===== src/rtl/mulpop_arbiter_if.sv =====
`default_nettype none
// ============================================================================
// Module   : mulpop_arbiter_if
// Brief    : Requester, response and datapath signal bundle for the
//            two-requester multiply/ones-count arbiter.
// Revision : 1.0 - initial release
// ============================================================================
interface mulpop_arbiter_if #(
    parameter int OPW   = 24,
    parameter int RESW  = 32,
    parameter int ONESW = 6
);
    // Requester side
    logic             req0;
    logic             req1;
    logic [OPW-1:0]   a1_0;
    logic [OPW-1:0]   a1_1;
    logic [OPW-1:0]   a2_0;
    logic [OPW-1:0]   a2_1;
    logic             ack0;
    logic             ack1;
    logic [RESW-1:0]  rsp_result;
    logic [ONESW-1:0] rsp_ones;
    logic [1:0]       rsp_status;

    // Datapath side
    logic             dp_start;
    logic [OPW-1:0]   dp_a1;
    logic [OPW-1:0]   dp_a2;
    logic             dp_done;
    logic [RESW-1:0]  dp_result;
    logic             dp_valid;
    logic [ONESW-1:0] dp_ones;
    logic             dp_abort;

    // Arbiter view
    modport slave (
        input  req0, req1, a1_0, a1_1, a2_0, a2_1,
        input  dp_done, dp_result, dp_valid, dp_ones,
        output ack0, ack1, rsp_result, rsp_ones, rsp_status,
        output dp_start, dp_a1, dp_a2, dp_abort
    );

    // Environment view (requesters + datapath)
    modport master (
        output req0, req1, a1_0, a1_1, a2_0, a2_1,
        output dp_done, dp_result, dp_valid, dp_ones,
        input  ack0, ack1, rsp_result, rsp_ones, rsp_status,
        input  dp_start, dp_a1, dp_a2, dp_abort
    );
endinterface
`default_nettype wire


===== src/rtl/mulpop_arbiter.sv =====
`default_nettype none
// ============================================================================
// Module   : mulpop_arbiter
// Brief    : Round-robin scheduler placing jobs from two requesters onto a
//            shared multiply + ones-count datapath, with timeout abort and a
//            16-bit completed-job counter.
// Revision : 1.0 - initial release
// ============================================================================
module mulpop_arbiter #(
    parameter int OPW     = 24,
    parameter int RESW    = 32,
    parameter int ONESW   = 6,
    parameter int TIMEOUT = 64
) (
    input  logic            clk,
    input  logic            n_reset,
    mulpop_arbiter_if.slave bus,
    output logic            busy,
    output logic [15:0]     op_count
);

    localparam int               TMO_W    = $clog2(TIMEOUT);
    localparam logic [TMO_W-1:0] TMO_LAST = TMO_W'(TIMEOUT - 1);
    localparam logic [1:0]       ST_OK    = 2'b11;
    localparam logic [1:0]       ST_OVF   = 2'b10;
    localparam logic [1:0]       ST_TMO   = 2'b01;

    typedef enum logic [1:0] {
        S_IDLE  = 2'd0,
        S_ISSUE = 2'd1,
        S_WAIT  = 2'd2,
        S_RESP  = 2'd3
    } state_t;

    state_t           r_state;
    logic             r_last_grant;
    logic             r_grant;        // 0 = requester 0 owns the current job
    logic [TMO_W-1:0] r_tmo_cnt;
    logic [OPW-1:0]   r_dp_a1;
    logic [OPW-1:0]   r_dp_a2;
    logic             r_dp_start;
    logic             r_dp_abort;
    logic             r_ack0;
    logic             r_ack1;
    logic [RESW-1:0]  r_rsp_result;
    logic [ONESW-1:0] r_rsp_ones;
    logic [1:0]       r_rsp_status;
    logic [15:0]      r_op_count;
    logic             w_pick;

    // Requester selection: a lone request wins outright, a tie goes to the
    // requester that was not served last.
    always_comb begin
        w_pick = bus.req1;
        if (bus.req0 && bus.req1) begin
            w_pick = ~r_last_grant;
        end
    end

    // Job sequencer; every output is registered so pulses are glitch-free
    // and land in the cycle of the state they belong to.
    always_ff @(posedge clk or negedge n_reset) begin
        if (!n_reset) begin
            r_state      <= S_IDLE;
            r_last_grant <= 1'b1;
            r_grant      <= 1'b0;
            r_tmo_cnt    <= '0;
            r_dp_a1      <= '0;
            r_dp_a2      <= '0;
            r_dp_start   <= 1'b0;
            r_dp_abort   <= 1'b0;
            r_ack0       <= 1'b0;
            r_ack1       <= 1'b0;
            r_rsp_result <= '0;
            r_rsp_ones   <= '0;
            r_rsp_status <= 2'b00;
            r_op_count   <= 16'd0;
        end else begin
            // Single-cycle pulses fall back to 0 unless re-armed below
            r_dp_start <= 1'b0;
            r_dp_abort <= 1'b0;
            r_ack0     <= 1'b0;
            r_ack1     <= 1'b0;

            case (r_state)
                S_IDLE: begin
                    if (bus.req0 || bus.req1) begin
                        r_grant      <= w_pick;
                        r_last_grant <= w_pick;
                        r_dp_a1      <= w_pick ? bus.a1_1 : bus.a1_0;
                        r_dp_a2      <= w_pick ? bus.a2_1 : bus.a2_0;
                        // Armed here so the pulse is visible during ISSUE
                        r_dp_start   <= 1'b1;
                        r_state      <= S_ISSUE;
                    end
                end

                S_ISSUE: begin
                    r_tmo_cnt <= '0;
                    r_state   <= S_WAIT;
                end

                S_WAIT: begin
                    // Completion is tested first so a done in the last
                    // allowed cycle still counts as a finished job.
                    if (bus.dp_done) begin
                        r_rsp_result <= bus.dp_result;
                        r_rsp_ones   <= bus.dp_ones;
                        r_rsp_status <= bus.dp_valid ? ST_OK : ST_OVF;
                        r_op_count   <= r_op_count + 16'd1;
                        r_ack0       <= ~r_grant;
                        r_ack1       <= r_grant;
                        r_state      <= S_RESP;
                    end else if (r_tmo_cnt == TMO_LAST) begin
                        r_rsp_result <= '0;
                        r_rsp_ones   <= '0;
                        r_rsp_status <= ST_TMO;
                        r_dp_abort   <= 1'b1;
                        r_ack0       <= ~r_grant;
                        r_ack1       <= r_grant;
                        r_state      <= S_RESP;
                    end else begin
                        r_tmo_cnt <= r_tmo_cnt + TMO_W'(1);
                    end
                end

                S_RESP: begin
                    r_state <= S_IDLE;
                end

                default: begin
                    r_state <= S_IDLE;
                end
            endcase
        end
    end

    assign bus.dp_start   = r_dp_start;
    assign bus.dp_abort   = r_dp_abort;
    assign bus.dp_a1      = r_dp_a1;
    assign bus.dp_a2      = r_dp_a2;
    assign bus.ack0       = r_ack0;
    assign bus.ack1       = r_ack1;
    assign bus.rsp_result = r_rsp_result;
    assign bus.rsp_ones   = r_rsp_ones;
    assign bus.rsp_status = r_rsp_status;
    assign busy           = (r_state != S_IDLE);
    assign op_count       = r_op_count;

endmodule
`default_nettype wire


===== src/flat_wrapper.sv =====
// flat-port wrapper written by rule: the top's interface ports become plain ports
module mulpop_arbiter_flat 
#(
    parameter int OPW     = 24,
    parameter int RESW    = 32,
    parameter int ONESW   = 6,
    parameter int TIMEOUT = 64
)
  (clk, n_reset, busy, op_count, bus_req0, bus_req1, bus_a1_0, bus_a1_1, bus_a2_0, bus_a2_1, bus_dp_done, bus_dp_result, bus_dp_valid, bus_dp_ones, bus_ack0, bus_ack1, bus_rsp_result, bus_rsp_ones, bus_rsp_status, bus_dp_start, bus_dp_a1, bus_dp_a2, bus_dp_abort);
  mulpop_arbiter_if #(.OPW(OPW), .RESW(RESW), .ONESW(ONESW)) bus_i ();
  input  logic clk;
  input  logic n_reset;
  output logic busy;
  output logic [15:0] op_count;
  input wire logic [$bits(bus_i.req0)-1:0] bus_req0;
  input wire logic [$bits(bus_i.req1)-1:0] bus_req1;
  input wire logic [$bits(bus_i.a1_0)-1:0] bus_a1_0;
  input wire logic [$bits(bus_i.a1_1)-1:0] bus_a1_1;
  input wire logic [$bits(bus_i.a2_0)-1:0] bus_a2_0;
  input wire logic [$bits(bus_i.a2_1)-1:0] bus_a2_1;
  input wire logic [$bits(bus_i.dp_done)-1:0] bus_dp_done;
  input wire logic [$bits(bus_i.dp_result)-1:0] bus_dp_result;
  input wire logic [$bits(bus_i.dp_valid)-1:0] bus_dp_valid;
  input wire logic [$bits(bus_i.dp_ones)-1:0] bus_dp_ones;
  output wire logic [$bits(bus_i.ack0)-1:0] bus_ack0;
  output wire logic [$bits(bus_i.ack1)-1:0] bus_ack1;
  output wire logic [$bits(bus_i.rsp_result)-1:0] bus_rsp_result;
  output wire logic [$bits(bus_i.rsp_ones)-1:0] bus_rsp_ones;
  output wire logic [$bits(bus_i.rsp_status)-1:0] bus_rsp_status;
  output wire logic [$bits(bus_i.dp_start)-1:0] bus_dp_start;
  output wire logic [$bits(bus_i.dp_a1)-1:0] bus_dp_a1;
  output wire logic [$bits(bus_i.dp_a2)-1:0] bus_dp_a2;
  output wire logic [$bits(bus_i.dp_abort)-1:0] bus_dp_abort;
  assign bus_i.req0 = bus_req0;
  assign bus_i.req1 = bus_req1;
  assign bus_i.a1_0 = bus_a1_0;
  assign bus_i.a1_1 = bus_a1_1;
  assign bus_i.a2_0 = bus_a2_0;
  assign bus_i.a2_1 = bus_a2_1;
  assign bus_i.dp_done = bus_dp_done;
  assign bus_i.dp_result = bus_dp_result;
  assign bus_i.dp_valid = bus_dp_valid;
  assign bus_i.dp_ones = bus_dp_ones;
  assign bus_ack0 = bus_i.ack0;
  assign bus_ack1 = bus_i.ack1;
  assign bus_rsp_result = bus_i.rsp_result;
  assign bus_rsp_ones = bus_i.rsp_ones;
  assign bus_rsp_status = bus_i.rsp_status;
  assign bus_dp_start = bus_i.dp_start;
  assign bus_dp_a1 = bus_i.dp_a1;
  assign bus_dp_a2 = bus_i.dp_a2;
  assign bus_dp_abort = bus_i.dp_abort;
  mulpop_arbiter #(.OPW(OPW), .RESW(RESW), .ONESW(ONESW), .TIMEOUT(TIMEOUT)) u_core (.clk(clk), .n_reset(n_reset), .bus(bus_i), .busy(busy), .op_count(op_count));
endmodule

===== config.mk =====
export PLATFORM = asap7
export DESIGN_NAME = mulpop_arbiter_flat
export DESIGN_NICKNAME = d
export VERILOG_FILES = /design/src/rtl/mulpop_arbiter_if.sv /design/src/rtl/mulpop_arbiter.sv /design/src/flat_wrapper.sv
export SDC_FILE = /design/constraint.sdc
export NUM_CORES = 1
export LEC_CHECK = 0
export BUFFER_PORTS_ARGS = -buffer_cell BUFx2_ASAP7_75t_R
export CAP_MARGIN = 20
export CORE_MARGIN = 2
export CORE_UTILIZATION = 55
export CORNER = BC
export DETAILED_ROUTE_END_ITERATION = 7
export PLACE_DENSITY = 0.87
export SYNTH_ARGS = -nofsm -noshare
export SYNTH_HDL_FRONTEND = slang
export SYNTH_SLANG_ARGS = --single-unit

===== constraint.sdc =====
# times in ps, capacitances in fF
create_clock -name clk -period 440 [get_ports clk]
set_input_delay 22 -clock clk [delete_from_list [all_inputs] [get_ports clk]]
set_output_delay 22 -clock clk [all_outputs]
set_load 5 [all_outputs]

; ---- Word level (Yosys, flattened, before mapping)
; Cells that the tools add are included.
[op_classes]
add_sub_neg = 2
n_eq_ne = 8
mux = 28
n_bitwise = 2
n_reduce_logical = 11
[ops]
columns = operator, count
row1 = two-way mux 32 bit, 2
row2 = two-way mux 24 bit, 2
row3 = two-way mux 6 bit, 4
row4 = "adder 16 x 1 -> 16 bit, second input constant", 1
row5 = two-way mux 1 bit, 13
row6 = case mux 6 bit (2 select lines), 1
row7 = two-way mux 2 bit, 5
row8 = case mux 2 bit (4 select lines), 1
row9 = AND reduction 2 bit, 4
row10 = "adder 6 x 1 -> 6 bit, second input constant", 1
row11 = "equality test 6 bit, second input constant", 1
row12 = nonzero test 2 bit, 3
row13 = "equality test 2 bit, second input constant", 2
row14 = "inequality test 2 bit, second input constant", 2
row15 = "inequality test 3 x 2 -> 1 bit, second input constant", 1
row16 = AND reduction 3 bit, 1
row17 = "equality test 2 x 1 -> 1 bit, second input constant", 1
row18 = zero test 2 bit, 1
row19 = "inequality test 2 x 1 -> 1 bit, second input constant", 1
row20 = NOT 1 bit, 2
row21 = logical AND 1 bit, 1
row22 = logical OR 1 bit, 1
[word_totals]
reg_bits = 118
in_bits = 140

; ---- Depth between registers and ports, before layout
; Gate-level depths: netlist of the first run.
[depth]
word_depth = 4
mapped_depth = 6

; ---- Least setup slack after synthesis of the first run
; Ideal clock, no wire load.
[synth_timing]
path_kind = register to register
startpoint = register u_core.r_op_count[1], in the netlist u_core.op_count[1]
endpoint = register u_core.r_op_count[11], in the netlist u_core.op_count[11]
setup_time_ps = 15.6
arrival_ps = 172.7
required_ps = 424.4
path_slack_ps = 251.7
stages_incl_launch_ff = 6
synth_period_minus_slack_ps = 188.3
path_cell_list = DFFASRHQNx1 > OR4x1 > OR4x1 > BUFx6f > OR5x1 > XNOR2x1
[synth_via]
elab_chain_cells = 1
[synth_rtl]
columns = element, line
row1 = "start, declared", mulpop_arbiter.sv:48  ; logic [15:0] r_op_count;
row2 = "start signal, assigned", mulpop_arbiter.sv:110  ; r_op_count <= r_op_count + 16'd1;
row3 = adder 16 x 1 -> 16 bit, mulpop_arbiter.sv:110
; No other way between the ends.
; A chain may end at the register's enable or synchronous reset.

; ---- Worst setup path in the final report of the first run
[layout_timing]
startpoint = register u_core.r_state[0]
endpoint = register u_core.r_dp_a2[11], in the netlist u_core.bus.dp_a2[11]
[layout_via]
elab_chain_cells = 2
[layout_rtl]
columns = element, line
row1 = "start, declared", mulpop_arbiter.sv:35  ; state_t r_state;
row2 = "start signal, assigned", mulpop_arbiter.sv:64  ; r_state <= S_IDLE;
row3 = "start signal, assigned", mulpop_arbiter.sv:94  ; r_state <= S_ISSUE;
row4 = "start signal, assigned", mulpop_arbiter.sv:100  ; r_state <= S_WAIT;
row5 = zero test 2 bit, mulpop_arbiter.sv:85  ; case (r_state)
row6 = AND reduction 2 bit (no line), n/a
row7 = "end signal, assigned", mulpop_arbiter.sv:91  ; r_dp_a2 <= w_pick ? bus.a2_1 : bus.a2_0;
row8 = "end, declared", mulpop_arbiter.sv:40  ; logic [OPW-1:0] r_dp_a2;
; No other way between the ends.

==> results.cfg, run 1 <==
[outcome]
outcome = complete, but fails checks
violations = negative hold slack

[global_route]
grt_pass1_wl_microns = 4545
grt_usage = 0.1296
grt_pass1_vias = 7866
overflow = 0
grt_max_degree = 99

[sta]
setup_viol = 0
timing.hold.ws_ps = -9.487
hold_viol_final = 3
worst_slew_pin_slew_ps = 212.2
slew_headroom = 0.3368
rsz0062_at_grt = no
clock.fmax_ghz = 3.788
final_max_slew_viol_count = 0
period_share = 0.5999
skew_ps = 3.288
fin_crit_ps = 264.0
setup_tns_ps = 0

[worst_setup_path]
r2r_slack_ps = 176
timing.rr.end = u_core.bus.dp_a2[11]
reg2regPathDepth = 6
arrival_ps = 308
rr_startpoint = u_core.r_state[0]
startpoint_type = flip-flop
cp.required_ps = 484
crit_type = flip-flop to flip-flop
cp_max_fo = 98
end_kind = flip-flop

[synth]
synth_area_leaders = DFFASRHQNx1 (51%), AOI211x1 (9.6%), OA211x2 (7.2%)
synth-seq-cells = 118
yosysTopAreaCell = DFFASRHQNx1
syn_area_sq_um = 87.57
synth_ff_type = DFFASRHQNx1
yosys_warnings = 1
yosysMostFrequentCell = INVx1
yosys.area.top_type_share = 0.5108
postSynthCellCount = 555
synth_seq_area_share = 0.5108
synthTopCellsByCount = INVx1 (119), DFFASRHQNx1 (118), OA211x2 (54), AOI21x1 (50), AOI211x1 (48)
async_reset_ff_frac = 1.000
postSynthAreaPerCell_sq_um = 0.1578
yosys.cell_types.count = 31

[route]
wire_per_inst_microns = 2.645
first_pass_iters = 4
via_per_inst = 7.185
routed_wl_microns = 3306
ant_nets = 0
first_iter_violations = 275
num_vias = 8981
drc = 0

[clocking]
path_clk_slew_ps = 11
clkLatencyLatePin_ps = 61
cts_setup_buffers = 0
cts_buffers = 17
clock-root-buffer = BUFx4
cts_tree = done
clk_path_buf_depth = 2
cts_max_level = 4
cts.sinks = 118

[placement]
io_buffer_count = 248
place_inst = 970
gp_congestion = 0.5725
placed_cell_area_sq_um = 110.3
hpwl_microns = 1685

[floorplan]
rows = 46
die_height_microns = 16.62
ioPinCount = 249
coreArea_sq_um = 155.6
die_w_microns = 16.62
initial_utilization = 0.5628
die_area_sq_um = 276.1

[finish]
area_growth_pct = 52.98
fill_cells = 490
fin_cells = 1250
nets = 1286
num_antenna_cells = 0
design_area_sq_um = 134.0
layout-drive-gt1-share = 0.5259

[pwr]
powerDensity_nw_per_um2 = 19480
irDropWorstVdd_mv = 5.904
power_leakage_nw = 60.81

[flow_run]
cap_viol_max_count = 0

[hold_path]
hp-class = primary input to async pin
[sequential cells by signal (all words and copies together), names as in the netlist]
signal	flops
u_core.bus.rsp_result	32
u_core.bus.dp_a1	24
u_core.bus.rsp_ones	6
u_core.bus.dp_abort	1
u_core.bus.rsp_status	2
u_core.r_tmo_cnt	6
u_core.r_state	2
u_core.bus.dp_start	1
u_core.bus.ack0	1
u_core.op_count	16
u_core.r_grant	1
u_core.r_last_grant	1
u_core.bus.ack1	1
u_core.bus.dp_a2	24
[logic make-up (layout without fill, tap and decap cells)]
group	Yosys count	after routing	synth area share
XOR/XNOR	13	13	0.02464
buffers and inverters	167	653	0.1027
AND/OR/NAND/NOR	48	48	0.05245
AO/OA/AOI/OAI	208	208	0.3089
flip-flops	118	118	0.5108
other	1	118	0.0004995
[area by class of cell]
cell class | count | area [sq um] | area share
sequential | 118 | 44.73 | 0.3339
timing repair buffer | 502 | 36.79 | 0.2746
multi-input combinational | 269 | 33.80 | 0.2523
inverter | 120 | 5.263 | 0.03929
clock buffer | 27 | 5.205 | 0.03886
tie | 118 | 5.161 | 0.03853
tap | 92 | 2.683 | 0.02003
clock inverter | 4 | 0.3353 | 0.002503
[worst max-delay path, cell delays in order, from the launching register on]
cell and delay (ps):
DFFASRHQNx1 61, AND2x2 27, OAI21x1 7, BUFx6f 37, AOI211x1 28, BUFx2 24, AOI21x1 8
[routing by layer]
metal / vias to the layer above / track usage / wire [microns]
M7: - / 0 / 0
M6: 0 / 0 / 0
M5: 0 / 0.07152 / 289
M4: 223 / 0.06189 / 510
M3: 1128 / 0.2606 / 1644
M2: 4635 / 0.2430 / 862
M1: 2995 / - / -
[layout by cell type (no fill, tap or decap), types with 2 or more instances in the layout]
cell type / n
AND2x2: 6
OR4x1: 9
OA21x2: 3
INVx1: 119
AO32x1: 38
OA211x2: 54
AOI21x1: 50
OR5x1: 2
XNOR2x1: 5
OAI21x1: 6
DFFASRHQNx1: 118
AND3x1: 3
XNOR2x2: 8
BUFx10: 16
BUFx6f: 2
BUFx2: 499
INVx3: 2
OR3x1: 9
BUFx12: 5
AOI211x1: 48
OAI22x1: 4
BUFx8: 3
NOR2x1: 7
BUFx3: 3
NAND2x1: 5
AO21x1: 4
TIEHIx1: 118
OR2x2: 3
[where the power goes]
part | internal, W | total, W | switching (W)
logic | 0.000505 | 0.00128 | 0.000774
registers | 0.000670 | 0.000821 | 0.000151
clock network | 0.000331 | 0.000510 | 0.000179
[worst max-delay path by stage]
stage | startpoint | to | slack (ps) | cells after the start
floorplan | u_core.op_count[1] | u_core.op_count[11] | 252 | 5
finish | u_core.r_state[0] | u_core.bus.dp_a2[11] | 176 | 6
global route | u_core.r_state[0] | u_core.bus.dp_a2[23] | 175 | 6
global placement | bus_req1 | u_core.bus.dp_a2[21] | 216 | 5
CTS | u_core.r_state[0] | u_core.bus.dp_a2[21] | 206 | 6
detailed placement | bus_req1 | u_core.bus.dp_a1[6] | 215 | 5
[stage by stage]
stage | utilization | power [W] | setup slack, ps
floorplan | - | 0.001632 | 251.7
global placement | 0.7087 | 0.001904 | 215.7
detailed placement | 0.7087 | 0.001916 | 214.7
CTS | 0.8389 | 0.002520 | 205.7
global route | 0.8609 | 0.002667 | 175.1
finish | 0.8609 | 0.002610 | 176.0
[timing repair]
item                      4_1_cts  5_1_grt
gates resized for setup         0        0
hold buffers                  202       47
hold endpoints to repair       97       35
Note: power is estimated with default switching activity, not from simulation.
==> run 2: changes to the inputs <==
Settings changed: ABC_AREA from default to 1, CORE_UTILIZATION 55 to 47, PLACE_DENSITY 0.87 to 0.79.
Clock period 440 ps to 215 ps, I/O delays scaled along.
==> results.cfg, run 2 <==
[route]
first_pass_iters = 4
first_iter_violations = 176
num_vias = 9393
routed_wl_microns = 3251
ant_nets = 0
drc = 0
wire_per_inst_microns = 2.088
via_per_inst = 6.033

[pwr]
powerDensity_nw_per_um2 = 37560
seqPwrFrac = 0.283
p_sw_w = 0.002350
power.internal_w = 0.003318
power_leakage_nw = 74.81
combPwrFrac = 0.541
irDropWorstVdd_mv = 11.16
clkPwrFrac = 0.176
swShare = 0.4146

[synth]
syn_area_sq_um = 90.12
synth-seq-cells = 118
yosysMostFrequentCell = INVx1
synthTopCellsByCount = INVx1 (171), DFFASRHQNx1 (118), AO21x1 (72), NOR2x1 (72), OAI22x1 (48)
synth_ff_type = DFFASRHQNx1
yosysTopAreaCell = DFFASRHQNx1
postSynthCellCount = 659
synth_seq_area_share = 0.4964
synth_area_leaders = DFFASRHQNx1 (50%), INVx1 (8.3%), OAI22x1 (7.8%)
async_reset_ff_frac = 1.000
yosys.area.top_type_share = 0.4964
yosys_warnings = 1
yosys.cell_types.count = 28
postSynthAreaPerCell_sq_um = 0.1368

[floorplan]
die_area_sq_um = 318.5
coreArea_sq_um = 185.9
rows = 50
die_height_microns = 17.85
die_w_microns = 17.85
initial_utilization = 0.4848
ioPinCount = 249

[global_route]
overflow = 0
grt_max_degree = 52
grt_usage = 0.1020
grt_pass1_wl_microns = 4142
grt_pass1_vias = 7969

[sta]
clock.fmax_ghz = 4.697
setup_tns_ps = 0
period_share = 0.9902
fin_crit_ps = 212.9
slew_headroom = 0.6421
setup_slack_ps = 2.111
skew_ps = 7.404
final_max_slew_viol_count = 0
hold_viol_final = 0
worst_slew_pin_slew_ps = 114.5
setup_viol = 0
rsz0062_at_grt = no

[placement]
placed_cell_area_sq_um = 115.2
dp_slack_ps = 19.50
hpwl_microns = 1806
io_buffer_count = 248
gp_congestion = 0.5860

[finish]
layout-drive-gt1-share = 0.5539
layout_commonest_cell = BUFx2
final_cell_mix = BUFx2 (666), INVx1 (171), DFFASRHQNx1 (118), TIEHIx1 (118), NOR2x1 (72)
final_core_util = 0.8118
num_antenna_cells = 0
design_area_sq_um = 150.9
area_growth_pct = 67.47
nets = 1584
largest_reg_flops = 32

[worst_setup_path]
cp_max_fo = 47
arrival_ps = 267
end_kind = flip-flop
crit_type = flip-flop to flip-flop
startpoint_type = flip-flop
reg2regPathDepth = 6
cp.required_ps = 269

[clocking]
clk_path_buf_depth = 2
cts_max_level = 4
cts_tree = done
clock-root-buffer = BUFx4
cts_resized = 0
cts_buffers = 17
clkLatencyLatePin_ps = 64
cts.sinks = 118
path_clk_slew_ps = 11

[hold_path]
hp-class = primary input to flip-flop
hold_depth = 6

[flow_run]
cap_viol_max_count = 0

[outcome]
outcome = completed
[run 2: cell type report]
cell class | count | area, sq um
tie cells | 118 | 5.161
flip-flops and latches | 118 | 44.73
repair buffers | 680 | 50.13
clock buffers | 27 | 4.943
well taps | 100 | 2.916
multi-input cells | 335 | 34.98
clock inverters | 5 | 0.3937
inverters | 174 | 7.669
fillers | 717 | 34.98
[run 2: timing repair]
action,4_1_cts,5_1_grt
setup buffers,0,1
hold endpoints to repair,136,79
setup endpoints to repair,0,1
hold buffers,230,185
[run 2: power groups by stage]
stage	Combinational [W]	Sequential (W)	Clock [W]
floorplan	0.00193	0.00158	0
detailed placement	0.00255	0.00159	0
global route	0.00317	0.00162	0.00103
global placement	0.00254	0.00159	0
CTS	0.00290	0.00158	0.000995
finish	0.00307	0.00160	0.000998
[run 2: cells by family after synthesis]
family,after synthesis,synth area share
buffers and inverters,205,0.1152
XOR/XNOR,12,0.02152
AND/OR/NAND/NOR,159,0.1662
other,1,0.0004854
flip-flops,118,0.4964
AO/OA/AOI/OAI,164,0.2003
[run 2: critical path: stages, from the launching register on]
cell         delay [ps]
DFFASRHQNx1          56
NAND2x2              27
NOR2x2               18
BUFx6f               25
AND2x2               28
BUFx2                13
AO21x2               17
[run 2: metrics by stage]
step	power, W	cells	hold WS, ps
2_1_floorplan	0.003502	776	-15.04
3_5_place_dp	0.004147	1109	22.43
5_1_grt	0.005820	1557	-0.5004
3_3_place_gp	0.004131	1109	23.24
6_report	0.005668	1557	0.3179
4_1_cts	0.005475	1371	-27.49
[run 2: metal layers]
| layer | global-route usage | wire, microns | vias to the layer above |
|---|---|---|---|
| M6 | 0 | 0 | 2 |
| M5 | 0.06288 | 281 | 2 |
| M7 | 0 | 4 | - |
| M4 | 0.03159 | 328 | 238 |
| M2 | 0.1870 | 886 | 4874 |
| M3 | 0.2178 | 1750 | 814 |
| M1 | - | - | 3463 |
[run 2: path summary, 6_finish.rpt]
| check | startpoint | to | slack, ps |
|---|---|---|---|
| worst max-delay path | u_core.r_state[0] | u_core.bus.rsp_result[19] | 2 |
| worst max register to register | u_core.r_state[0] | u_core.bus.rsp_result[19] | 2 |
| worst min-delay path | bus_a1_0[16] | u_core.bus.dp_a1[16] | 0.3 |
| max in group asynchronous | n_reset | u_core.r_last_grant | 147 |
| min in group asynchronous | n_reset | u_core.op_count[13] | 5 |
| worst min register to register | u_core.r_grant | u_core.bus.ack1 | 38 |
